Note: the PDK is modified. The flow below ran on ASAP7 with modified .lib files, in which the cells' delays, pin capacitances and power were randomly rescaled. The results are therefore not those of the original ASAP7. The other PDK files (.lef, .gds, wire RC) are unchanged.

### src/rtl/mem_port_arbiter.sv
// -----------------------------------------------------------------------------
// mem_port_arbiter
//  Shares one memory port between instruction fetch (read-only) and the MEM
//  stage (load/store). One transaction is in flight at a time; a 3-state FSM
//  (IDLE, IF_BUSY, DM_BUSY) sequences the req/ack handshake and the stall
//  outputs gate the pipeline register enables.
//
//  Ports
//   clk, reset            clock (rising edge), async active-low reset
//   if_req/if_addr        fetch request, held until if_valid
//   if_rdata/if_valid     fetched word and 1-cycle completion pulse
//   dm_req/we/addr/wdata/be  data request, held until dm_valid
//   dm_rdata/dm_valid     load word and 1-cycle completion pulse
//   mem_req/we/addr/wdata/be  memory request, stable until mem_ack
//   mem_rdata/mem_ack     memory response
//   stall_if, stall_mem   pipeline freeze controls
//   err                   sticky timeout flag
//
//  Optional feature: define ARB_TIMEOUT_EN to abort a transaction after
//  TIMEOUT busy cycles without ack. Without it err is tied to 0.
// -----------------------------------------------------------------------------
module mem_port_arbiter #(
    parameter int AW      = 32,
    parameter int DW      = 32,
    parameter int TIMEOUT = 255
) (
    input  logic            clk,
    input  logic            reset,
    input  logic            if_req,
    input  logic [AW-1:0]   if_addr,
    output logic [DW-1:0]   if_rdata,
    output logic            if_valid,
    input  logic            dm_req,
    input  logic            dm_we,
    input  logic [AW-1:0]   dm_addr,
    input  logic [DW-1:0]   dm_wdata,
    input  logic [DW/8-1:0] dm_be,
    output logic [DW-1:0]   dm_rdata,
    output logic            dm_valid,
    output logic            mem_req,
    output logic            mem_we,
    output logic [AW-1:0]   mem_addr,
    output logic [DW-1:0]   mem_wdata,
    output logic [DW/8-1:0] mem_be,
    input  logic [DW-1:0]   mem_rdata,
    input  logic            mem_ack,
    output logic            stall_if,
    output logic            stall_mem,
    output logic            err
);

    typedef enum logic [1:0] {
        IDLE    = 2'd0,
        IF_BUSY = 2'd1,
        DM_BUSY = 2'd2
    } state_t;

    state_t state_r;
    state_t state_nxt_s;
    logic   grant_dm_s;
    logic   grant_if_s;
    logic   done_s;
    logic   abort_s;
    logic   timeout_hit_s;

`ifdef ARB_TIMEOUT_EN
    localparam int CW = (TIMEOUT > 1) ? $clog2(TIMEOUT) : 1;
    localparam logic [CW-1:0] TMO_LAST = CW'(TIMEOUT - 1);

    logic [CW-1:0] tmo_cnt_r;
    logic          err_r;

    // Busy-cycle counter: cleared on grant, advances while waiting for ack
    always_ff @(posedge clk or negedge reset) begin
        if (!reset) begin
            tmo_cnt_r <= {CW{1'b0}};
        end else if (grant_dm_s || grant_if_s) begin
            tmo_cnt_r <= {CW{1'b0}};
        end else if ((state_r != IDLE) && !mem_ack) begin
            tmo_cnt_r <= tmo_cnt_r + CW'(1);
        end else begin
            tmo_cnt_r <= tmo_cnt_r;
        end
    end

    // Sticky timeout flag, cleared only by reset
    always_ff @(posedge clk or negedge reset) begin
        if (!reset) begin
            err_r <= 1'b0;
        end else if (abort_s) begin
            err_r <= 1'b1;
        end else begin
            err_r <= err_r;
        end
    end

    assign timeout_hit_s = (tmo_cnt_r == TMO_LAST);
    assign err           = err_r;
`else
    assign timeout_hit_s = 1'b0;
    assign err           = 1'b0;
`endif

    // State register
    always_ff @(posedge clk or negedge reset) begin
        if (!reset) begin
            state_r <= IDLE;
        end else begin
            state_r <= state_nxt_s;
        end
    end

    // Next-state and grant/complete decode. A requester whose valid pulse is
    // visible this cycle is still holding its old request, so it is not
    // eligible; this also guarantees an idle cycle between transactions.
    always_comb begin
        state_nxt_s = state_r;
        grant_dm_s  = 1'b0;
        grant_if_s  = 1'b0;
        done_s      = 1'b0;
        abort_s     = 1'b0;
        case (state_r)
            IDLE: begin
                if (dm_req && !dm_valid) begin
                    grant_dm_s  = 1'b1;
                    state_nxt_s = DM_BUSY;
                end else if (if_req && !if_valid) begin
                    grant_if_s  = 1'b1;
                    state_nxt_s = IF_BUSY;
                end else begin
                    state_nxt_s = IDLE;
                end
            end
            IF_BUSY, DM_BUSY: begin
                if (mem_ack) begin
                    done_s      = 1'b1;
                    state_nxt_s = IDLE;
                end else if (timeout_hit_s) begin
                    abort_s     = 1'b1;
                    state_nxt_s = IDLE;
                end else begin
                    state_nxt_s = state_r;
                end
            end
            default: begin
                state_nxt_s = IDLE;
            end
        endcase
    end

    // Memory port and response registers
    always_ff @(posedge clk or negedge reset) begin
        if (!reset) begin
            mem_req   <= 1'b0;
            mem_we    <= 1'b0;
            mem_addr  <= {AW{1'b0}};
            mem_wdata <= {DW{1'b0}};
            mem_be    <= {(DW/8){1'b0}};
            if_rdata  <= {DW{1'b0}};
            dm_rdata  <= {DW{1'b0}};
            if_valid  <= 1'b0;
            dm_valid  <= 1'b0;
        end else begin
            if_valid <= 1'b0;
            dm_valid <= 1'b0;
            if (grant_dm_s) begin
                mem_req   <= 1'b1;
                mem_we    <= dm_we;
                mem_addr  <= dm_addr;
                mem_wdata <= dm_wdata;
                mem_be    <= dm_be;
            end else if (grant_if_s) begin
                mem_req   <= 1'b1;
                mem_we    <= 1'b0;
                mem_addr  <= if_addr;
                mem_wdata <= {DW{1'b0}};
                mem_be    <= {(DW/8){1'b0}};
            end else if (done_s) begin
                mem_req <= 1'b0;
                if (state_r == IF_BUSY) begin
                    if_rdata <= mem_rdata;
                    if_valid <= 1'b1;
                end else begin
                    // Stores leave the previous load data visible
                    if (!mem_we) begin
                        dm_rdata <= mem_rdata;
                    end
                    dm_valid <= 1'b1;
                end
            end else if (abort_s) begin
                mem_req <= 1'b0;
                if (state_r == IF_BUSY) begin
                    if_rdata <= {DW{1'b0}};
                    if_valid <= 1'b1;
                end else begin
                    dm_rdata <= {DW{1'b0}};
                    dm_valid <= 1'b1;
                end
            end
        end
    end

    assign stall_mem = dm_req & ~dm_valid;
    assign stall_if  = (if_req & ~if_valid) | stall_mem;

endmodule

### config.mk
export PLATFORM = asap7
export DESIGN_NAME = mem_port_arbiter
export DESIGN_NICKNAME = d
export VERILOG_FILES = /design/src/rtl/mem_port_arbiter.sv
export SDC_FILE = /design/constraint.sdc
export NUM_CORES = 1
export LEC_CHECK = 0
export BC_NLDM_LIB_FILES = /design/modified/asap7sc7p5t_AO_RVT_FF_nldm_211120.lib /design/modified/asap7sc7p5t_INVBUF_RVT_FF_nldm_220122.lib /design/modified/asap7sc7p5t_OA_RVT_FF_nldm_211120.lib /design/modified/asap7sc7p5t_SIMPLE_RVT_FF_nldm_211120.lib /design/modified/asap7sc7p5t_SEQ_RVT_FF_nldm_220123.lib
export BUFFER_PORTS_ARGS = -buffer_cell BUFx2_ASAP7_75t_R
export CAP_MARGIN = 20
export CORE_MARGIN = 1
export CORE_UTILIZATION = 50
export CORNER = BC
export DETAILED_ROUTE_END_ITERATION = 10
export MAX_ROUTING_LAYER = M5
export PLACE_DENSITY = 0.82
export SYNTH_ARGS = -nofsm -noshare
export SYNTH_HDL_FRONTEND = slang
export SYNTH_SLANG_ARGS = --single-unit
### constraint.sdc
# times in ps, capacitances in fF
create_clock -name clk -period 430 [get_ports clk]
set_input_delay 64.5 -clock clk [delete_from_list [all_inputs] [get_ports clk]]
set_output_delay 64.5 -clock clk [all_outputs]
set_load 0.5 [all_outputs]
### asap7_excerpts/config.mk
# From asap7/config.mk (excerpt)
# A value set with ?= is a default, which the design's own settings replace.
export DONT_USE_CELLS          = *x1p*_ASAP7* *xp*_ASAP7*
export DONT_USE_CELLS          += SDF* ICG*
export IO_PLACER_H             ?= M4
export IO_PLACER_V             ?= M5
export MIN_ROUTING_LAYER       ?= M2
export MIN_CLK_ROUTING_LAYER   ?= M4
export MAX_ROUTING_LAYER       ?= M7
### asap7_excerpts/tech.lef
# From asap7/lef/asap7_tech_1x_201209.lef (excerpt)
LAYER M1
  TYPE ROUTING ;
  DIRECTION VERTICAL ;
  PITCH 0.036 ;
  WIDTH 0.018 ;
END M1
LAYER M2
  TYPE ROUTING ;
  DIRECTION HORIZONTAL ;
  WIDTH 0.018 ;
  PITCH 0.045 0.036 ;
END M2
LAYER M3
  TYPE ROUTING ;
  DIRECTION VERTICAL ;
  PITCH 0.036 ;
  WIDTH 0.018 ;
END M3
LAYER M4
  TYPE ROUTING ;
  DIRECTION HORIZONTAL ;
  PITCH 0.048 ;
  WIDTH 0.024 ;
END M4
LAYER M5
  TYPE ROUTING ;
  DIRECTION VERTICAL ;
  PITCH 0.048 ;
  WIDTH 0.024 ;
END M5
LAYER M6
  TYPE ROUTING ;
  DIRECTION HORIZONTAL ;
  PITCH 0.064 ;
  WIDTH 0.032 ;
END M6
LAYER M7
  TYPE ROUTING ;
  DIRECTION VERTICAL ;
  PITCH 0.064 ;
  WIDTH 0.032 ;
  TYPE ROUTING ;
  DIRECTION VERTICAL ;
END M7
# From asap7/lef/asap7sc7p5t_28_R_1x_220121a.lef (excerpt)
SITE asap7sc7p5t
  CLASS CORE ;
  SIZE 0.054 BY 0.270 ;
END asap7sc7p5t
### asap7_excerpts/setRC.tcl
# From asap7/setRC.tcl (excerpt)
# Resistance in kohm and capacitance in fF, per um of wire. Final timing uses extracted values instead.
set_layer_rc -layer M2 -resistance 4.62311E-02 -capacitance 1.84542E-01
set_layer_rc -layer M3 -resistance 3.63251E-02 -capacitance 1.53955E-01
set_layer_rc -layer M4 -resistance 2.03083E-02 -capacitance 1.89434E-01
set_layer_rc -layer M5 -resistance 1.93005E-02 -capacitance 1.71593E-01
set_layer_rc -layer M6 -resistance 1.18619E-02 -capacitance 1.76146E-01
set_layer_rc -layer M7 -resistance 1.25311E-02 -capacitance 1.47030E-01
set_wire_rc -signal -resistance 3.23151E-02 -capacitance 1.73323E-01
set_wire_rc -clock -resistance 5.13971E-02 -capacitance 1.44549E-01
### asap7_excerpts/modified/cells.lib
/* modified .lib: these are not the original PDK's values */
/* Excerpt of the modified library that the flow read. It holds, for a selection of cell families,
   the type with the most total area after synthesis of the first run. It also covers part of the
   worst setup path after synthesis of the first run. Some of that path's arcs have their delay
   table, with only the index points near the path's slews and loads. Where several tables fit an
   arc's edges, the slowest sets its delay; tables that set no delay on this path are left out. The
   other tables are samples, cut to their first index points. Units and nominal conditions, the same
   in each file, are given once. Other cells, attributes and tables are omitted. */
/* /design/modified/asap7sc7p5t_AO_RVT_FF_nldm_211120.lib (modified) */
library (asap7sc7p5t_AO_RVT_FF_nldm_211120) {
  delay_model : table_lookup;
  capacitive_load_unit (1,ff);
  leakage_power_unit : "1pW";
  time_unit : "1ps";
  voltage_unit : "1V";
  nom_voltage : 0.77;
  lu_table_template (delay_template_7x7_x1) {
    variable_1 : input_net_transition;
    variable_2 : total_output_net_capacitance;
  }
  power_lut_template (power_template_7x7_x1) {
    variable_1 : input_transition_time;
    variable_2 : total_output_net_capacitance;
  }
  cell (AO222x2_ASAP7_75t_R) {
    area : 0.17496;
    leakage_power () {
      value : 89.8342;
    }
    pin (Y) {
      direction : output;
      function : "(A1 * A2) + (B1 * B2) + (C1 * C2)";
      timing () {
        related_pin : "A2";
        timing_sense : positive_unate;
        timing_type : combinational;
        when : "(A1 * B1 * !B2 * C1 * !C2)";
        cell_fall (delay_template_7x7_x1) {
          index_1 ("10, 20, 40");
          index_2 ("1.44, 2.88, 5.76");
          values ( \
            "42.6815, 46.8364, 53.4088", \
            "45.1132, 49.2557, 55.8536", \
            "49.5267, 53.6893, 60.2646" \
          );
        }
      }
      internal_power () {
        related_pin : "C2";
        when : "(!A1 * !A2 * !B1 * !B2 * C1)";
        rise_power (power_template_7x7_x1) {
          index_1 ("5, 10, 20");
          index_2 ("1.44, 2.88, 5.76");
          values ( \
            "0.169904, 0.176168, 0.184152", \
            "0.166318, 0.172471, 0.18073", \
            "0.162759, 0.166087, 0.16862" \
          );
        }
      }
    }
    pin (A1) {
      direction : input;
      capacitance : 0.550808;
    }
    pin (A2) {
      direction : input;
      capacitance : 0.520088;
    }
    pin (B1) {
      direction : input;
      capacitance : 0.547356;
    }
    pin (B2) {
      direction : input;
      capacitance : 0.505585;
    }
    pin (C1) {
      direction : input;
      capacitance : 0.587127;
    }
    pin (C2) {
      direction : input;
      capacitance : 0.548418;
    }
  }
}
/* /design/modified/asap7sc7p5t_INVBUF_RVT_FF_nldm_220122.lib (modified) */
library (asap7sc7p5t_INVBUF_RVT_FF_nldm_211120) {
  lu_table_template (delay_template_7x7_x1) {
    variable_1 : input_net_transition;
    variable_2 : total_output_net_capacitance;
  }
  power_lut_template (power_template_7x7_x1) {
    variable_1 : input_transition_time;
    variable_2 : total_output_net_capacitance;
  }
  cell (BUFx2_ASAP7_75t_R) {
    area : 0.0729;
    leakage_power () {
      value : 46.9684;
    }
    pin (Y) {
      direction : output;
      function : "A";
      timing () {
        related_pin : "A";
        timing_sense : positive_unate;
        timing_type : combinational;
        cell_fall (delay_template_7x7_x1) {
          index_1 ("10, 20, 40");
          index_2 ("2.88, 5.76");
          values ( \
            "13.7961, 16.825", \
            "16.3035, 19.3346", \
            "20.2106, 23.3451" \
          );
        }
      }
    }
    pin (A) {
      direction : input;
      capacitance : 0.669369;
    }
  }
  cell (INVx1_ASAP7_75t_R) {
    area : 0.04374;
    leakage_power () {
      value : 22.8313;
    }
    pin (Y) {
      direction : output;
      function : "!A";
      timing () {
        related_pin : "A";
        timing_sense : negative_unate;
        timing_type : combinational;
        cell_fall (delay_template_7x7_x1) {
          index_1 ("5, 10, 20");
          index_2 ("1.44, 2.88, 5.76");
          values ( \
            "7.08046, 10.7996, 18.2031", \
            "8.80975, 12.6204, 19.9518", \
            "11.2778, 15.9384, 23.5866" \
          );
        }
      }
      internal_power () {
        related_pin : "A";
        rise_power (power_template_7x7_x1) {
          index_1 ("5, 10");
          index_2 ("0.72, 1.44, 2.88");
          values ( \
            "0.0967907, 0.0996855, 0.102061", \
            "0.0931928, 0.094935, 0.0966983" \
          );
        }
      }
    }
    pin (A) {
      direction : input;
      capacitance : 0.820459;
    }
  }
}
/* /design/modified/asap7sc7p5t_OA_RVT_FF_nldm_211120.lib (modified) */
library (asap7sc7p5t_OA_RVT_FF_nldm_211120) {
  lu_table_template (delay_template_7x7_x1) {
    variable_1 : input_net_transition;
    variable_2 : total_output_net_capacitance;
  }
  cell (OA211x2_ASAP7_75t_R) {
    area : 0.11664;
    leakage_power () {
      value : 95.5869;
    }
    pin (Y) {
      direction : output;
      function : "(A1 * B * C) + (A2 * B * C)";
      timing () {
        related_pin : "A1";
        timing_sense : positive_unate;
        timing_type : combinational;
        cell_rise (delay_template_7x7_x1) {
          index_1 ("5, 10, 20");
          index_2 ("1.44, 2.88, 5.76");
          values ( \
            "14.1321, 16.2378, 19.7155", \
            "15.1685, 17.2043, 20.6988", \
            "17.1638, 19.2491, 22.7304" \
          );
        }
      }
    }
    pin (A1) {
      direction : input;
      capacitance : 0.638576;
    }
    pin (A2) {
      direction : input;
      capacitance : 0.673094;
    }
    pin (B) {
      direction : input;
      capacitance : 0.51568;
    }
    pin (C) {
      direction : input;
      capacitance : 0.527768;
    }
  }
}
/* /design/modified/asap7sc7p5t_SIMPLE_RVT_FF_nldm_211120.lib (modified) */
library (asap7sc7p5t_SIMPLE_RVT_FF_nldm_250407) {
  lu_table_template (delay_template_7x7) {
    variable_1 : input_net_transition;
    variable_2 : total_output_net_capacitance;
  }
  cell (AND2x2_ASAP7_75t_R) {
    area : 0.08748;
    pin (Y) {
      direction : output;
      function : "(A * B)";
      timing () {
        related_pin : "A";
        timing_sense : positive_unate;
        timing_type : combinational;
        cell_fall (delay_template_7x7) {
          index_1 ("10, 20, 40");
          index_2 ("2.88, 5.76");
          values ( \
            "17.8088, 21.4566", \
            "20.9694, 24.6212", \
            "26.0667, 29.7979" \
          );
        }
      }
    }
    pin (A) {
      direction : input;
      capacitance : 0.51463;
    }
    pin (B) {
      direction : input;
      capacitance : 0.52508;
    }
  }
  cell (AND5x1_ASAP7_75t_R) {
    area : 0.11664;
    cell_leakage_power : 31.862;
    leakage_power () {
      value : 31.862;
    }
    pin (Y) {
      direction : output;
      function : "(A * B * C * D * E)";
    }
    pin (A) {
      direction : input;
      capacitance : 0.514861;
    }
    pin (B) {
      direction : input;
      capacitance : 0.474145;
    }
    pin (C) {
      direction : input;
      capacitance : 0.47286;
    }
    pin (D) {
      direction : input;
      capacitance : 0.472567;
    }
    pin (E) {
      direction : input;
      capacitance : 0.509969;
    }
  }
  cell (NAND2x1_ASAP7_75t_R) {
    area : 0.08748;
    cell_leakage_power : 57.688;
    leakage_power () {
      value : 57.688;
    }
    pin (Y) {
      direction : output;
      function : "(!A) + (!B)";
      timing () {
        related_pin : "B";
        timing_sense : negative_unate;
        timing_type : combinational;
        cell_rise (delay_template_7x7) {
          index_1 ("5, 10, 20");
          index_2 ("1.44, 2.88");
          values ( \
            "7.39776, 10.9267", \
            "8.82559, 12.3623", \
            "11.4276, 15.3657" \
          );
        }
      }
    }
    pin (A) {
      direction : input;
      capacitance : 0.949502;
    }
    pin (B) {
      direction : input;
      capacitance : 0.950884;
    }
  }
  cell (NOR2x1_ASAP7_75t_R) {
    area : 0.08748;
    cell_leakage_power : 33.4872;
    leakage_power () {
      value : 33.4872;
    }
    pin (Y) {
      direction : output;
      function : "(!A * !B)";
      timing () {
        related_pin : "A";
        timing_sense : negative_unate;
        timing_type : combinational;
        cell_rise (delay_template_7x7) {
          index_1 ("5, 10");
          index_2 ("0.72, 1.44");
          values ( \
            "7.61952, 9.74092", \
            "8.98815, 11.1773" \
          );
        }
      }
    }
    pin (A) {
      direction : input;
      capacitance : 1.24196;
    }
    pin (B) {
      direction : input;
      capacitance : 1.25878;
    }
  }
  cell (OR3x1_ASAP7_75t_R) {
    area : 0.08748;
    cell_leakage_power : 66.9822;
    leakage_power () {
      value : 66.9822;
    }
    pin (Y) {
      direction : output;
      function : "(A) + (B) + (C)";
      timing () {
        related_pin : "A";
        timing_sense : positive_unate;
        timing_type : combinational;
        cell_rise (delay_template_7x7) {
          index_1 ("5, 10");
          index_2 ("0.72, 1.44, 2.88");
          values ( \
            "6.79016, 8.20495, 10.8567", \
            "7.7467, 9.16327, 11.8202" \
          );
        }
      }
    }
    pin (A) {
      direction : input;
      capacitance : 0.764823;
    }
    pin (B) {
      direction : input;
      capacitance : 0.717429;
    }
    pin (C) {
      direction : input;
      capacitance : 0.756134;
    }
  }
  cell (TIEHIx1_ASAP7_75t_R) {
    area : 0.04374;
    cell_leakage_power : 0.847549;
    leakage_power () {
      value : 0.847549;
    }
    pin (H) {
      direction : output;
      function : "1";
    }
  }
}
/* /design/modified/asap7sc7p5t_SEQ_RVT_FF_nldm_220123.lib (modified) */
library (asap7sc7p5t_SEQ_RVT_FF_nldm_220123) {
  lu_table_template (delay_template_7x7) {
    variable_1 : input_net_transition;
    variable_2 : total_output_net_capacitance;
  }
  power_lut_template (passive_power_template_7x1) {
    variable_1 : input_transition_time;
  }
  cell (DFFASRHQNx1_ASAP7_75t_R) {
    area : 0.37908;
    leakage_power () {
      value : 114.403;
    }
    pin (QN) {
      direction : output;
      function : "IQN";
      timing () {
        related_pin : "CLK";
        timing_sense : non_unate;
        timing_type : rising_edge;
        cell_rise (delay_template_7x7) {
          index_1 ("5, 10");
          index_2 ("0.72, 1.44");
          values ( \
            "33.2495, 36.4282", \
            "34.6131, 37.8009" \
          );
        }
      }
    }
    pin (CLK) {
      direction : input;
      capacitance : 0.518247;
      internal_power () {
        when : "(!D * !RESETN * !SETN * !QN)";
        rise_power (passive_power_template_7x1) {
          index_1 ("5, 10");
          values ( \
            "0.170595, 0.168127" \
          );
        }
      }
    }
    pin (D) {
      direction : input;
      capacitance : 0.642132;
    }
    pin (RESETN) {
      direction : input;
      capacitance : 0.826996;
    }
    pin (SETN) {
      direction : input;
      capacitance : 1.19939;
    }
    ff (IQN,IQNN) {
      clear : "!SETN";
      clocked_on : "CLK";
      next_state : "!D";
      preset : "!RESETN";
    }
  }
}
The following results are with the modified .lib, not the original.
# Word-level counts from Yosys, hierarchy flattened
# Cells that the tools add are included.
# op_classes
n_mux	35
n_eq_ne	3
n_reduce_logical	10
bitwise_logic	9
# op_table
operator	n
2-to-1 mux 32 bit	9
2-to-1 mux 1 bit	21
2-to-1 mux 4 bit	2
NOT 1 bit	6
AND reduction 5 bit	1
2-to-1 mux 2 bit	2
case mux 2 bit (2 select lines)	1
AND reduction 4 bit	1
nonzero test 3 bit	1
AND 1 bit	2
== test 2 x 1 -> 1 bit, second input constant	1
== test 2 bit, second input constant	1
logical AND 1 bit	2
logical NOT 1 bit	2
logical NOT 2 bit	1
inequality test 2 bit, second input constant	1
nonzero test 2 bit	1
OR reduction 2 bit	1
bitwise OR 1 bit	1
# word_totals
regBits	138

# Logic depth before layout (Yosys ltp)
# Gate-level depths: netlist of the first run.
# depth
depth_word	7
ltp_mapped	6
depth_no_buf	4

# Worst setup path after synthesis of the first run
# Ideal clock, no wire load.
# synth_path
path_kind	input-to-reg
start	input port dm_req
end	register mem_addr[10]
setup_ps	6.0
arrival_ps	163.6
required_ps	424.0
n_path_buf	1
slack_ps	260.5
stages	5
path_cell_list	NAND2x1 INVx1 AND2x2 BUFx2 AO222x2
# synth_via
elab_chain_cells	4
elab_cells_between_ends	7
cone_classes	mux: 5; reduce/logical: 2
# synth_lines
element	line	text
start: declaration	33	input logic dm_req,
logical AND 1 bit (*)	124	if (dm_req && !dm_valid) begin
2-to-1 mux 1 bit	124	
2-to-1 mux 1 bit	122	case (state_r)
2-to-1 mux 32 bit / nonzero test 2 bit (equally long branches)	--	
end signal: assignment	156	mem_addr <= {AW{1'b0}};
end signal: assignment	169	mem_addr <= dm_addr;
end signal: assignment	175	mem_addr <= if_addr;
end: declaration	42	output logic [AW-1:0] mem_addr,
# Mark *: on every way between the ends. The rest lies on a longest branch, timed or not.
# A chain may end at the register's enable or synchronous reset.

# Worst setup path after layout of the first run
# layout_path
start	register mem_we
end	output port mem_we
# layout_rtl
element	line	text
start: declaration	41	output logic mem_we,
start signal: assignment	168	mem_we <= dm_we;
# No word-level cell between the ends.

# Cells and area after synthesis of the first run, for the excerpt's cell types
# synth_cell_usage
lib_cell	n	total_area_um2
DFFASRHQNx1	138	52.313
INVx1	144	6.299
AO222x2	32	5.599
AND5x1	32	3.732
BUFx2	48	3.499
NAND2x1	2	0.175
OR3x1	2	0.175
OA211x2	1	0.117
AND2x2	1	0.087
NOR2x1	1	0.087
TIEHIx1	1	0.044
other types (14)	147	14.988
total	549	87.116

# Slew, load and delay along the worst setup path after synthesis of the first run
# Ideal clock, no wire load.
# synth_launch
path_kind	input-to-reg
input_arrival_ps	64.5
# synth_arcs
lib_cell	arc	edges	input_transition_ps	output_load_fF	arc_delay_ps	t_out_ps
NAND2x1	B to Y	fall to rise	0.0	1.95	7.2	71.7
INVx1	A to Y	rise to fall	17.3	2.51	13.9	85.6
AND2x2	A to Y	fall to fall	17.8	3.05	20.5	106.1
BUFx2	A to Y	fall to fall	10.6	5.20	16.4	122.5
AO222x2	A2 to Y	fall to fall	12.8	0.64	41.0	163.6
# synth_capture
arrival_ps	163.6
required_ps	424.0
slack_ps	260.5

The following results are with the modified .lib, not the original.
==> summary.md, run 1 <==
| Metric | Value |
|---|---|
| Drt drc | `0` |
| Die ar. | `231 um^2` |
| Fraction of layout cells with a size suffix above 1 | `roughly 37%` |
| Status | `finished, final reports clean` |
| Synthesized instance count | `roughly 550` |
| Die Wd | `between 15 and 20 um` |
| CP max stage delay | `about 90 ps` |
| Fin. Hold Viols | `0` |
| WP data arrival | `approximately 190 ps` |
| Max IR drop VDD | `4.27 mV` |
| Synthesized area per cell | `0.159 um^2` |
| Initial DRC Count | `between 300 and 400` |
| Clock-pin slew on the worst setup and hold paths | `slightly below 10 ps` |
| Fin crit period | `~260 ps` |
| Pin count of the biggest net entering global routing | `70` |
| Synth top area cells | `DFFASRHQNx1, INVx1, AO222x2` |
| Post-synth top area share | `60.1%` |
| Largest family of logic cells by synthesized area | `compound AO/OA/AOI/OAI gates` |
| Post-route setup TNS | `0 ps` |
| Most common cell after layout, fill and taps aside | `BUFx2` |
| Largest fanout on the critical path | `33` |
| Root Buffer | `BUFx4` |
| Synthesized-area fraction occupied by adder cells | `0%` |
| I/O pin count | `277` |
| Inst Count DP | `slightly above 1000` |
| Area Overhead vs Synth | `34.9%` |
| Area leader, netlist | `DFFASRHQNx1` |
| Max Fclk | `between 3 and 4 GHz` |
| Dpl ws | `172 ps` |
| Final worst slack | `about 170 ps` |
| Per-cell routed wire length | `~2.2 um` |
| Core area | `about 170 um^2` |
| Tot GR Track Use | `about 16%` |
| CTS resizes | `0` |
| Finished Layout Cells | `about 1000` |
| Setup Buffers After CTS | `0` |
| Post-synthesis simple-gate area fraction | `9.34%` |
| Netlist Area Pre-Place | `roughly 87 um^2` |
| Relative slew slack | `between 50% and 60%` |
| Power per cell area | `15600 mW/mm^2` |
| WL M3 | `between 1000 and 1500 um` |
| FP Rows | `between 40 and 50` |
| GPL Wtd Cong | `~0.63` |
| Pins Over Slew Limit | `0` |
| RSZ-0062 raised after global routing | `no` |
| CP delay by family, top | `flip-flops` |
| WS Path Type | `flip-flop to output port` |
| Leak | `0.0286 uW` |
| Final HPWL DP | `between 1500 and 2000 um` |
| Router iterations before antenna repair | `4` |
| Initial Util | `51.2%` |
| Setup violations, final | `0` |
| Remaining Overflow, GRT | `0` |
| Routed Antenna Nets | `0` |
| Final Total Pwr | `around 1800 uW` |
| Complex-gate fraction of the synthesized area | `18.4%` |
| Vias | `between 7000 and 8000` |
| #FFs+latches synth | `approximately 140` |
| Antenna diodes | `0` |
| Worst-case clock skew | `about 3.5 ps` |
| Vias per cell | `around 7` |
| Post-synthesis sequential area ratio | `between 60% and 70%` |
| Commonest non-fill, non-tap cells in the layout | `BUFx2, INVx1, DFFASRHQNx1, TIEHIx1, AO21x1` |
| Die H | `15.2 um` |
| Xor and xnor area share after synthesis | `0%` |
| WL final | `2310 um` |
| CTS tree | `done` |
| M4 wire length | `approximately 330 um` |
| Htree depth | `4` |
| Period utilisation layout | `roughly 60%` |
| Wl on M2 | `around 700 um` |
| Filler instances | `around 900` |
| Slew @ Worst Pin | `approximately 160 ps` |
| Synth warn | `1` |
| Critical Path RT | `366 ps` |
| Worst path slowest cell | `DFFASRHQNx1` |
| Worst-Skew Late Latency | `just over 50 ps` |
| Vias in the first global route | `between 6000 and 7000` |
| Bufs and invs on worst path | `2` |
| Port bufs | `275` |
| Min-delay worst type | `primary input to async pin` |
| Post-synthesis cell type count | `25` |
| CTS Buffer Depth | `2` |
| Global-route wire length before repair | `between 3000 and 4000 um` |
| CTS Hold Bufs | `0` |
| Cell Chain, Critical Path | `INVx1, BUFx2` |
| Max_cap viols | `0` |
| NumNets Final | `about 1100` |
| CP endpoint kind | `output port` |
| Crit path launch type | `flip-flop` |
| Clock sinks | `around 140` |
| Total CTS buffers | `17` |
==> kinds of logic (layout without fill, tap and decap cells) <==
family,after synthesis,count (layout)
AOI/OAI and AO/OA,137,137
buffers and inverters,197,457
DFF,138,138
other,2,139
and+or+nand+nor,75,75
==> layer usage <==
| metal | GRT usage (%) | part of all wire [%] | up-vias |
|---|---|---|---|
| M4 | 4.69 | 14 | 197 |
| M2 | 25.7 | 30 | 3768 |
| M5 | 6.93 | 8.9 | 0 |
| M1 | - | - | 2568 |
| M6 | - | 0 | 0 |
| M3 | 22.7 | 46 | 791 |
| M7 | - | 0 | - |
==> stage by stage <==
stage | hold WS [ps] | cell area, um^2 | utilization (%)
3_3_place_gp | 39.1 | 112 | 66.1
5_1_grt | 24.7 | 118 | 69.1
4_1_cts | 27.2 | 118 | 69.1
3_5_place_dp | 39.5 | 112 | 66.1
2_1_floorplan | 37.9 | 93.1 | -
6_report | 24.0 | 118 | 69.1
==> cell type report <==
type,instances,area [um^2],area share (%)
Tie cell,139,6.08,5.17
Multi-Input combinational cell,212,24.2,20.6
Sequential cell,138,52.3,44.5
Tap cell,96,2.80,2.38
Inverter,144,6.30,5.36
Clock buffer,22,4.48,3.81
Clock inverter,9,0.671,0.571
Timing Repair Buffer,282,20.7,17.6
==> final timing paths <==
path / from / endpoint / slack, ps / depth (start not counted)
max: mem_we$_DFFE_PN0P_ / mem_we / 174 / 2
max reg2reg: state_r[0]$_DFFE_PN0P_ / mem_addr[26]$_DFFE_PN0P_ / 178 / 4
min: reset / dm_rdata[5]$_DFFE_PN0P_ / 24 / 1
min reg2reg: dm_rdata[19]$_DFFE_PN0P_ / dm_rdata[19]$_DFFE_PN0P_ / 40 / 1
min in group clk: dm_be[0] / mem_be[0]$_DFFE_PN0P_ / 31 / 2
max in group asynchronous: reset / mem_wdata[17]$_DFFE_PN0P_ / 329 / 2
==> synthesized netlist by cell type (all sizes together) <==
cell / count
DFFASRHQN: 138
AO32: 38
TIEHI: 1
AND4: 34
OA211: 1
AOI21: 2
NOR2: 1
BUF: 53
AO222: 32
OR4: 1
AND5: 32
NAND2: 3
OR3: 2
AO22: 1
TIELO: 1
AND2: 2
INV: 144
OA21: 1
AO21: 62
==> registers in the layout, indices dropped and copies added, names as in the netlist <==
| register | count |
|---|---|
| mem_wdata | 32 |
| mem_be | 4 |
| if_valid | 1 |
| mem_addr | 32 |
| mem_req | 1 |
| dm_rdata | 32 |
| if_rdata | 32 |
| state_r | 2 |
| dm_valid | 1 |
| mem_we | 1 |
==> where the power goes <==
part	internal, uW	switching [uW]
logic	383	486
clock network	245	209
registers	412	97.1
No activity file was read; power rests on OpenSTA's default activity.
==> run 2, diff against run 1 <==
--- a/config.mk
+++ b/config.mk
@@ -5,6 +5,7 @@
 export SDC_FILE = /design/constraint.sdc
 export NUM_CORES = 1
 export LEC_CHECK = 0
+export ABC_AREA = 1
 export BC_NLDM_LIB_FILES = /design/modified/asap7sc7p5t_AO_RVT_FF_nldm_211120.lib /design/modified/asap7sc7p5t_INVBUF_RVT_FF_nldm_220122.lib /design/modified/asap7sc7p5t_OA_RVT_FF_nldm_211120.lib /design/modified/asap7sc7p5t_SIMPLE_RVT_FF_nldm_211120.lib /design/modified/asap7sc7p5t_SEQ_RVT_FF_nldm_220123.lib
 export BUFFER_PORTS_ARGS = -buffer_cell BUFx2_ASAP7_75t_R
 export CAP_MARGIN = 20
@@ -13,7 +14,7 @@
 export CORNER = BC
 export DETAILED_ROUTE_END_ITERATION = 10
 export MAX_ROUTING_LAYER = M5
-export PLACE_DENSITY = 0.82
+export PLACE_DENSITY = 0.78
 export SYNTH_ARGS = -nofsm -noshare
 export SYNTH_HDL_FRONTEND = slang
 export SYNTH_SLANG_ARGS = --single-unit
==> constraint.sdc (replaced) <==
# times in ps, capacitances in fF
create_clock -name clk -period 260 [get_ports clk]
set_input_delay 39 -clock clk [delete_from_list [all_inputs] [get_ports clk]]
set_output_delay 39 -clock clk [all_outputs]
set_load 0.5 [all_outputs]
The following results are with the modified .lib, not the original.
==> run 2 against run 1 <==
Against the previous run:
- non-clock buffer count grew 72
- synthesized cell count rose by 54%
- sequential power rose by 66%
- critical path depth increased by 2
- via count rose by 17%
- routed wire length increased by 11%
- combinational power rose to 2.6 times the previous value
- sequential share of layout area shrank 11 points
- core utilization fell by 2.7 points
- area after synthesis rose by 36%
- sequential cell count is the same
- final cell count is 37% higher
- critical path type unchanged
- largest cell class unchanged
==> summary.md, run 2 <==
| Metric | Value |
|---|---|
| Status | `finished, final reports clean (unchanged)` |
| GPL Wtd Cong | `0.610 (was 0.632)` |
| Die Wd | `17.4 um (was 15.2 um)` |
| Max IR drop VDD | `13.4 mV (was 4.27 mV)` |
| Vias | `8550 (was 7324)` |
| Worst path slowest cell | `DFFASRHQNx1 (unchanged)` |
| WL M3 | `1190 um (was 1070 um)` |
| Area Overhead vs Synth | `30.5% (was 34.9%)` |
| Synthesized instance count | `843 (was 549)` |
| Max_cap viols | `0 (unchanged)` |
| Pins Over Slew Limit | `0 (unchanged)` |
| Tot GR Track Use | `13.6% (was 15.7%)` |
| Fraction of layout cells with a size suffix above 1 | `42.9% (was 37.2%)` |
| Setup violations, final | `0 (unchanged)` |
| Drt drc | `0 (unchanged)` |
| Initial Util | `50.9% (was 51.2%)` |
| Worst-Skew Late Latency | `52 ps (was 51 ps)` |
| Leak | `0.0499 uW (was 0.0286 uW)` |
| RSZ-0062 raised after global routing | `no (unchanged)` |
| Setup Buffers After CTS | `0 (unchanged)` |
| CTS Buffer Depth | `2 (unchanged)` |
| Remaining Overflow, GRT | `0 (unchanged)` |
| Per-cell routed wire length | `1.80 um (was 2.21 um)` |
| FP Rows | `56 (was 48)` |
| I/O pin count | `277 (unchanged)` |
| M4 wire length | `319 um (was 333 um)` |
| Cell Chain, Critical Path | `NAND2x2, NAND2x2, BUFx3, BUFx2 (was INVx1, BUFx2)` |
| Count leader, synth | `INVx1 (unchanged)` |
| CP max stage delay | `42 ps (was 90 ps)` |
| Synth top area cells | `DFFASRHQNx1, OAI21x1, NAND2x2 (was DFFASRHQNx1, INVx1, AO222x2)` |
| Area leader, netlist | `DFFASRHQNx1 (unchanged)` |
| #FFs+latches synth | `138 (unchanged)` |
| Setup slack, reg-to-reg | `71 ps (was 178 ps)` |
| Routed Antenna Nets | `0 (unchanged)` |
| Post-synthesis sequential area ratio | `44.3% (was 60.1%)` |
| Vias per cell | `5.99 (was 7.03)` |
| Synth top cells by count | `INVx1, OAI21x1, DFFASRHQNx1 (was INVx1, DFFASRHQNx1, AO21x1)` |
| Pin count of the biggest net entering global routing | `39 (was 70)` |
| Global-route wire length before repair | `4090 um (was 3510 um)` |
| Slew @ Worst Pin | `161 ps (was 156 ps)` |
| CP most frequent cell | `NAND2x2` |
| Final HPWL DP | `1950 um (was 1660 um)` |
| Worst-case clock skew | `3.86 ps (was 3.53 ps)` |
| Antenna diodes | `0 (unchanged)` |
| WP data arrival | `197 ps (was 192 ps)` |
| WL final | `2570 um (was 2310 um)` |
| Period utilisation layout | `around 91%` |
| Post-synthesis cell type count | `19 (was 25)` |
| CTS resizes | `0 (unchanged)` |
| Port bufs | `275 (unchanged)` |
| Initial DRC Count | `68 (was 315)` |
| Post-synth top flop | `DFFASRHQNx1 (unchanged)` |
| Crit path launch type | `flip-flop (unchanged)` |
| Die ar. | `302 um^2 (was 231 um^2)` |
| Commonest non-fill, non-tap cells in the layout | `BUFx2, INVx1, OAI21x1, DFFASRHQNx1, TIEHIx1 (was BUFx2, INVx1, DFFASRHQNx1, TIEHIx1, AO21x1)` |
| Layout Utilization | `66.4% (was 69.1%)` |
| Root Buffer | `BUFx4 (unchanged)` |
| Post-route setup TNS | `0 ps (unchanged)` |
| Max Fclk | `between 4 and 5 GHz` |
| Clock-pin slew on the worst setup and hold paths | `11 ps (was 10 ps)` |
| Clock sinks | `138 (unchanged)` |
| Wl on M2 | `923 um (was 693 um)` |
| Vias in the first global route | `8415 (was 6685)` |
| Router iterations before antenna repair | `3 (was 4)` |
| Post-synth top area share | `44.3% (was 60.1%)` |
| Min-delay worst type | `primary input to flip-flop (was primary input to async pin)` |
| Ys async rst share | `100% (unchanged)` |
| Netlist Area Pre-Place | `118 um^2 (was 87.1 um^2)` |
| Critical Path RT | `221 ps (was 366 ps)` |
| Largest fanout on the critical path | `33 (unchanged)` |
| Fin. Hold Viols | `0 (unchanged)` |
| Core area | `232 um^2 (was 170 um^2)` |
| WS Path Type | `flip-flop to output port (unchanged)` |
| NumNets Final | `1441 (was 1072)` |
| Relative slew slack | `49.7% (was 51.3%)` |
| Most common cell after layout, fill and taps aside | `BUFx2 (unchanged)` |
| Htree depth | `4 (unchanged)` |
| Power per cell area | `25200 mW/mm^2 (was 15600 mW/mm^2)` |
| Synthesized area per cell | `0.140 um^2 (was 0.159 um^2)` |
| Die H | `17.4 um (was 15.2 um)` |
| CTS tree | `done (unchanged)` |
| Total CTS buffers | `17 (unchanged)` |
| CP endpoint kind | `output port (unchanged)` |
| Synth warn | `1 (unchanged)` |
| Fin crit period | `roughly 240 ps` |
## run 2: changes by cell type in the layout (fill, tap and decap cells not counted), moves of 32 or more
| cell | change |
|---|---|
| AO222x2 | -32 |
| AO32x1 | -38 |
| NAND2x1 | +34 |
| INVx1 | +60 |
| OAI21x1 | +167 |
| AND5x1 | -32 |
| NAND3x1 | +64 |
| INVx2 | +70 |
| BUFx2 | +57 |
| AND4x1 | -33 |
| NAND2x2 | +73 |
| AO21x1 | -62 |
## run 2: path summary, 6_finish.rpt
| kind | end | depth (start not counted) | start |
|---|---|---|---|
| worst max-delay path | stall_if | 4 | dm_valid$_DFF_PN0_ |
| worst max register to register | mem_wdata[4]$_DFFE_PN0P_ | 6 | dm_valid$_DFF_PN0_ |
| max in group asynchronous | mem_addr[16]$_DFFE_PN0P_ | 3 | reset |
| worst min register to register | mem_req$_DFFE_PN0P_ | 1 | mem_req$_DFFE_PN0P_ |
| min in group asynchronous | dm_valid$_DFF_PN0_ | 2 | reset |
| worst min-delay path | dm_rdata[20]$_DFFE_PN0P_ | 3 | mem_rdata[20] |
## run 2: worst max-delay path: cells and delay by family (launching register included)
family / cells / cell delay [ps]
buffers and inverters: 2 / 60
flip-flops: 1 / 42
AND/OR/NAND/NOR: 2 / 37
## run 2: logic make-up after synthesis
group | Yosys count | synth area share [%]
AOI/OAI and AO/OA | 200 | 19.4
and+or+nand+nor | 178 | 20.8
DFF | 138 | 44.3
buffers and inverters | 325 | 15.4
other | 2 | 0.0741
## run 2: timing repair
item,4_1_cts,5_1_grt
hold buffers,47,10
hold endpoints to repair,54,12
setup endpoints to repair,0,0
## run 2: final cells by class
class                      count  area [um^2]
timing repair buffer         354         26.8
clock buffer                  20         4.01
clock inverter                12         1.11
sequential                   138         52.3
multi-input combinational    378         47.5
fill                        1233         77.8
tie                          139         6.08
inverter                     275         13.1
tap                          112         3.27
## run 2: routing by layer
metal	vias to the layer above	global-route usage [%]	share of wire [%]
M1	3262	-	-
M2	4550	24.0	36
M3	586	20.0	46
M4	152	4.00	12
M5	0	3.54	5.2
M6	0	-	0
M7	-	-	0
## run 2: through the flow
stage	cell area, um^2	cells	hold WS, ps	worst slack (ps)	power, uW
floorplan	124	980	23.8	92.6	2610
global placement	145	1339	34.1	69.7	3090
detailed placement	145	1339	34.4	68.5	3120
CTS	153	1418	0.0196	22.6	3900
global route	154	1428	0.0836	16.5	4050
finish	154	1428	0.622	23.8	3880
## run 2: report_power, final
group | switching, uW | internal [uW]
Clock | 390 | 371
Combinational | 1540 | 731
Sequential | 184 | 659
==> run 3, diff against run 2 <==
--- a/config.mk
+++ b/config.mk
@@ -14,7 +14,8 @@
 export CORNER = BC
 export DETAILED_ROUTE_END_ITERATION = 10
 export MAX_ROUTING_LAYER = M5
-export PLACE_DENSITY = 0.78
+export PLACE_DENSITY = 0.86
+export SETUP_SLACK_MARGIN = 10.0
 export SYNTH_ARGS = -nofsm -noshare
 export SYNTH_HDL_FRONTEND = slang
 export SYNTH_SLANG_ARGS = --single-unit
The following results are with the modified .lib, not the original.
==> run 3 against run 2 <==
Against the previous run:
- largest power group unchanged
- highest routed layer unchanged
- first-iteration DRC count increased by 94%
- combinational power hardly changed
- routed wire length up 5.6%
==> summary.md, run 3 (synthesis gave the netlist of run 2 again) <==
| Metric | Value |
|---|---|
| Hold path depth | `3 (unchanged)` |
| Power per cell area | `25300 mW/mm^2 (was 25200 mW/mm^2)` |
| Min-delay worst type | `primary input to flip-flop (unchanged)` |
| I/O pin count | `277 (unchanged)` |
| Fin. Hold Viols | `0 (unchanged)` |
| RSZ-0062 raised after global routing | `no (unchanged)` |
| WL final | `2710 um (was 2570 um)` |
| Worst r2r src | `if_valid$_DFF_PN0_ (was dm_valid$_DFF_PN0_)` |
| CP endpoint | `dm_valid (was stall_if)` |
| Vias | `8710 (was 8550)` |
| Crit path launch type | `flip-flop (unchanged)` |
| FF-to-FF End | `mem_wdata[12]$_DFFE_PN0P_ (was mem_wdata[4]$_DFFE_PN0P_)` |
| CP max stage delay | `42 ps (about the same)` |
| CP endpoint kind | `output port (unchanged)` |
| CTS Hold Bufs | `66 (was 47)` |
| CTS tree | `done (unchanged)` |
| Router iterations before antenna repair | `3 (unchanged)` |
| Htree depth | `4 (unchanged)` |
| FF-to-FF path depth | `6 (unchanged)` |
| Final HPWL DP | `1970 um (was 1950 um)` |
| Clock sinks | `138 (unchanged)` |
| NumNets Final | `1448 (was 1441)` |
| Total CTS buffers | `17 (unchanged)` |
| Largest fanout on the critical path | `33 (unchanged)` |
| Fin crit period | `216 ps (was 236 ps)` |
| Fraction of layout cells with a size suffix above 1 | `43.2% (was 42.9%)` |
| Pins Over Slew Limit | `0 (unchanged)` |
| Max_cap viols | `0 (unchanged)` |
| Worst path slowest cell | `DFFASRHQNx1 (unchanged)` |
| Setup slack, reg-to-reg | `71 ps (about the same)` |
| Core area | `232 um^2 (unchanged)` |
| Slew @ Worst Pin | `183 ps (was 161 ps)` |
| Cell Chain, Critical Path | `BUFx3, INVx1, BUFx2 (was NAND2x2, NAND2x2, BUFx3, BUFx2)` |
| Clock-pin slew on the worst setup and hold paths | `10 ps (was 11 ps)` |
| Initial DRC Count | `132 (was 68)` |
| Worst-Skew Late Latency | `51 ps (was 52 ps)` |
| Die H | `17.4 um (unchanged)` |
| WS Path Type | `flip-flop to output port (unchanged)` |
| Worst-case clock skew | `3.60 ps (was 3.86 ps)` |
| Leak | `0.0497 uW (was 0.0499 uW)` |
| Vias in the first global route | `8689 (was 8415)` |
| Remaining Overflow, GRT | `0 (unchanged)` |
| Setup Buffers After CTS | `0 (unchanged)` |
| Period utilisation layout | `83.2% (was 90.9%)` |
| Drt drc | `0 (unchanged)` |
| CTS resizes | `0 (unchanged)` |
| GPL Wtd Cong | `0.600 (was 0.610)` |
| Die ar. | `302 um^2 (unchanged)` |
| Area Overhead vs Synth | `30.7% (was 30.5%)` |
| Commonest non-fill, non-tap cells in the layout | `BUFx2, INVx1, OAI21x1, DFFASRHQNx1, TIEHIx1 (unchanged)` |
| Start point of the critical path | `dm_valid$_DFF_PN0_ (unchanged)` |
| Tot GR Track Use | `14.5% (was 13.6%)` |
| Die Wd | `17.4 um (unchanged)` |
| Relative slew slack | `42.8% (was 49.7%)` |
| Most common cell after layout, fill and taps aside | `BUFx2 (unchanged)` |
| Status | `finished, final reports clean (unchanged)` |
| Filler instances | `1073 (was 1233)` |
| Global-route wire length before repair | `4330 um (was 4090 um)` |
| Port bufs | `275 (unchanged)` |
| Root Buffer | `BUFx4 (unchanged)` |
| Routed Antenna Nets | `0 (unchanged)` |
| Finished Layout Cells | `1435 (was 1428)` |
| Max IR drop VDD | `11.8 mV (was 13.4 mV)` |
| Pin count of the biggest net entering global routing | `64 (was 39)` |
| Per-cell routed wire length | `1.89 um (was 1.80 um)` |
| Max Fclk | `4.62 GHz (was 4.23 GHz)` |
| FP Rows | `56 (unchanged)` |
| Post-route setup TNS | `0 ps (unchanged)` |
| Vias per cell | `6.07 (was 5.99)` |
| Antenna diodes | `0 (unchanged)` |
| Setup violations, final | `0 (unchanged)` |
| WP data arrival | `177 ps (was 197 ps)` |
| CTS Buffer Depth | `2 (unchanged)` |
| Inst Count DP | `1336 (was 1339)` |
| Initial Util | `50.9% (unchanged)` |
| Critical Path RT | `221 ps (about the same)` |
## run 3: cell count changes in the layout (fill, tap and decap cells not counted), sizes merged
cell,change
BUF,+9
INV,-2
## run 3: how the worst min path moves through the flow
stage	startpoint	end	slack, ps
finish	mem_rdata[13]	if_rdata[13]$_DFFE_PN0P_	2
detailed placement	mem_req$_DFFE_PN0P_	mem_req$_DFFE_PN0P_	34
global route	mem_rdata[13]	if_rdata[13]$_DFFE_PN0P_	0.6
floorplan	reset	dm_rdata[0]$_DFFE_PN0P_	24
global placement	mem_req$_DFFE_PN0P_	mem_req$_DFFE_PN0P_	34
CTS	mem_rdata[18]	if_rdata[18]$_DFFE_PN0P_	0.04
## run 3: per-stage QoR
| step | utilization [%] | worst slack, ps | cell area [um^2] | power, uW | hold slack (ps) |
|---|---|---|---|---|---|
| after floorplan | - | 92.6 | 124 | 2610 | 23.8 |
| after global placement | 62.2 | 73.8 | 144 | 3070 | 33.9 |
| after detailed placement | 62.2 | 73.2 | 144 | 3110 | 34.2 |
| after CTS | 66.5 | 48.0 | 154 | 3920 | 0.0398 |
| after global routing | 66.6 | 39.4 | 154 | 4080 | 0.620 |
| final | 66.6 | 43.6 | 154 | 3900 | 2.49 |
## run 3: final cells by class
| cell class | count | area, um^2 | share of cell area, % |
|---|---|---|---|
| clock buffers | 22 | 4.48 | 2.90 |
| clock inverters | 10 | 0.860 | 0.557 |
| inverters | 275 | 13.1 | 8.47 |
| multi-input cells | 378 | 47.5 | 30.7 |
| flip-flops and latches | 138 | 52.3 | 33.9 |
| well taps | 112 | 3.27 | 2.12 |
| tie cells | 139 | 6.08 | 3.94 |
| repair buffers | 361 | 26.8 | 17.4 |
## run 3: worst max-delay path: cells and delay by family, from the launching register on
| family | cells | cell delay (ps) |
|---|---|---|
| buf+inv | 3 | 65 |
| flops | 1 | 42 |
## run 3: metal layers
metal | GRT usage [%] | share of wire (%) | wire length (um)
M5 | 3.07 | 4.2 | 115
M7 | - | 0 | 0
M3 | 22.4 | 49 | 1320
M4 | 4.24 | 13 | 354
M6 | - | 0 | 0
M2 | 24.8 | 34 | 919
## run 3: where the power goes
group / switching, uW / total [uW] / internal (uW)
Clock: 374 / 783 / 409
Combinational: 1560 / 2270 / 714
Sequential: 187 / 846 / 659
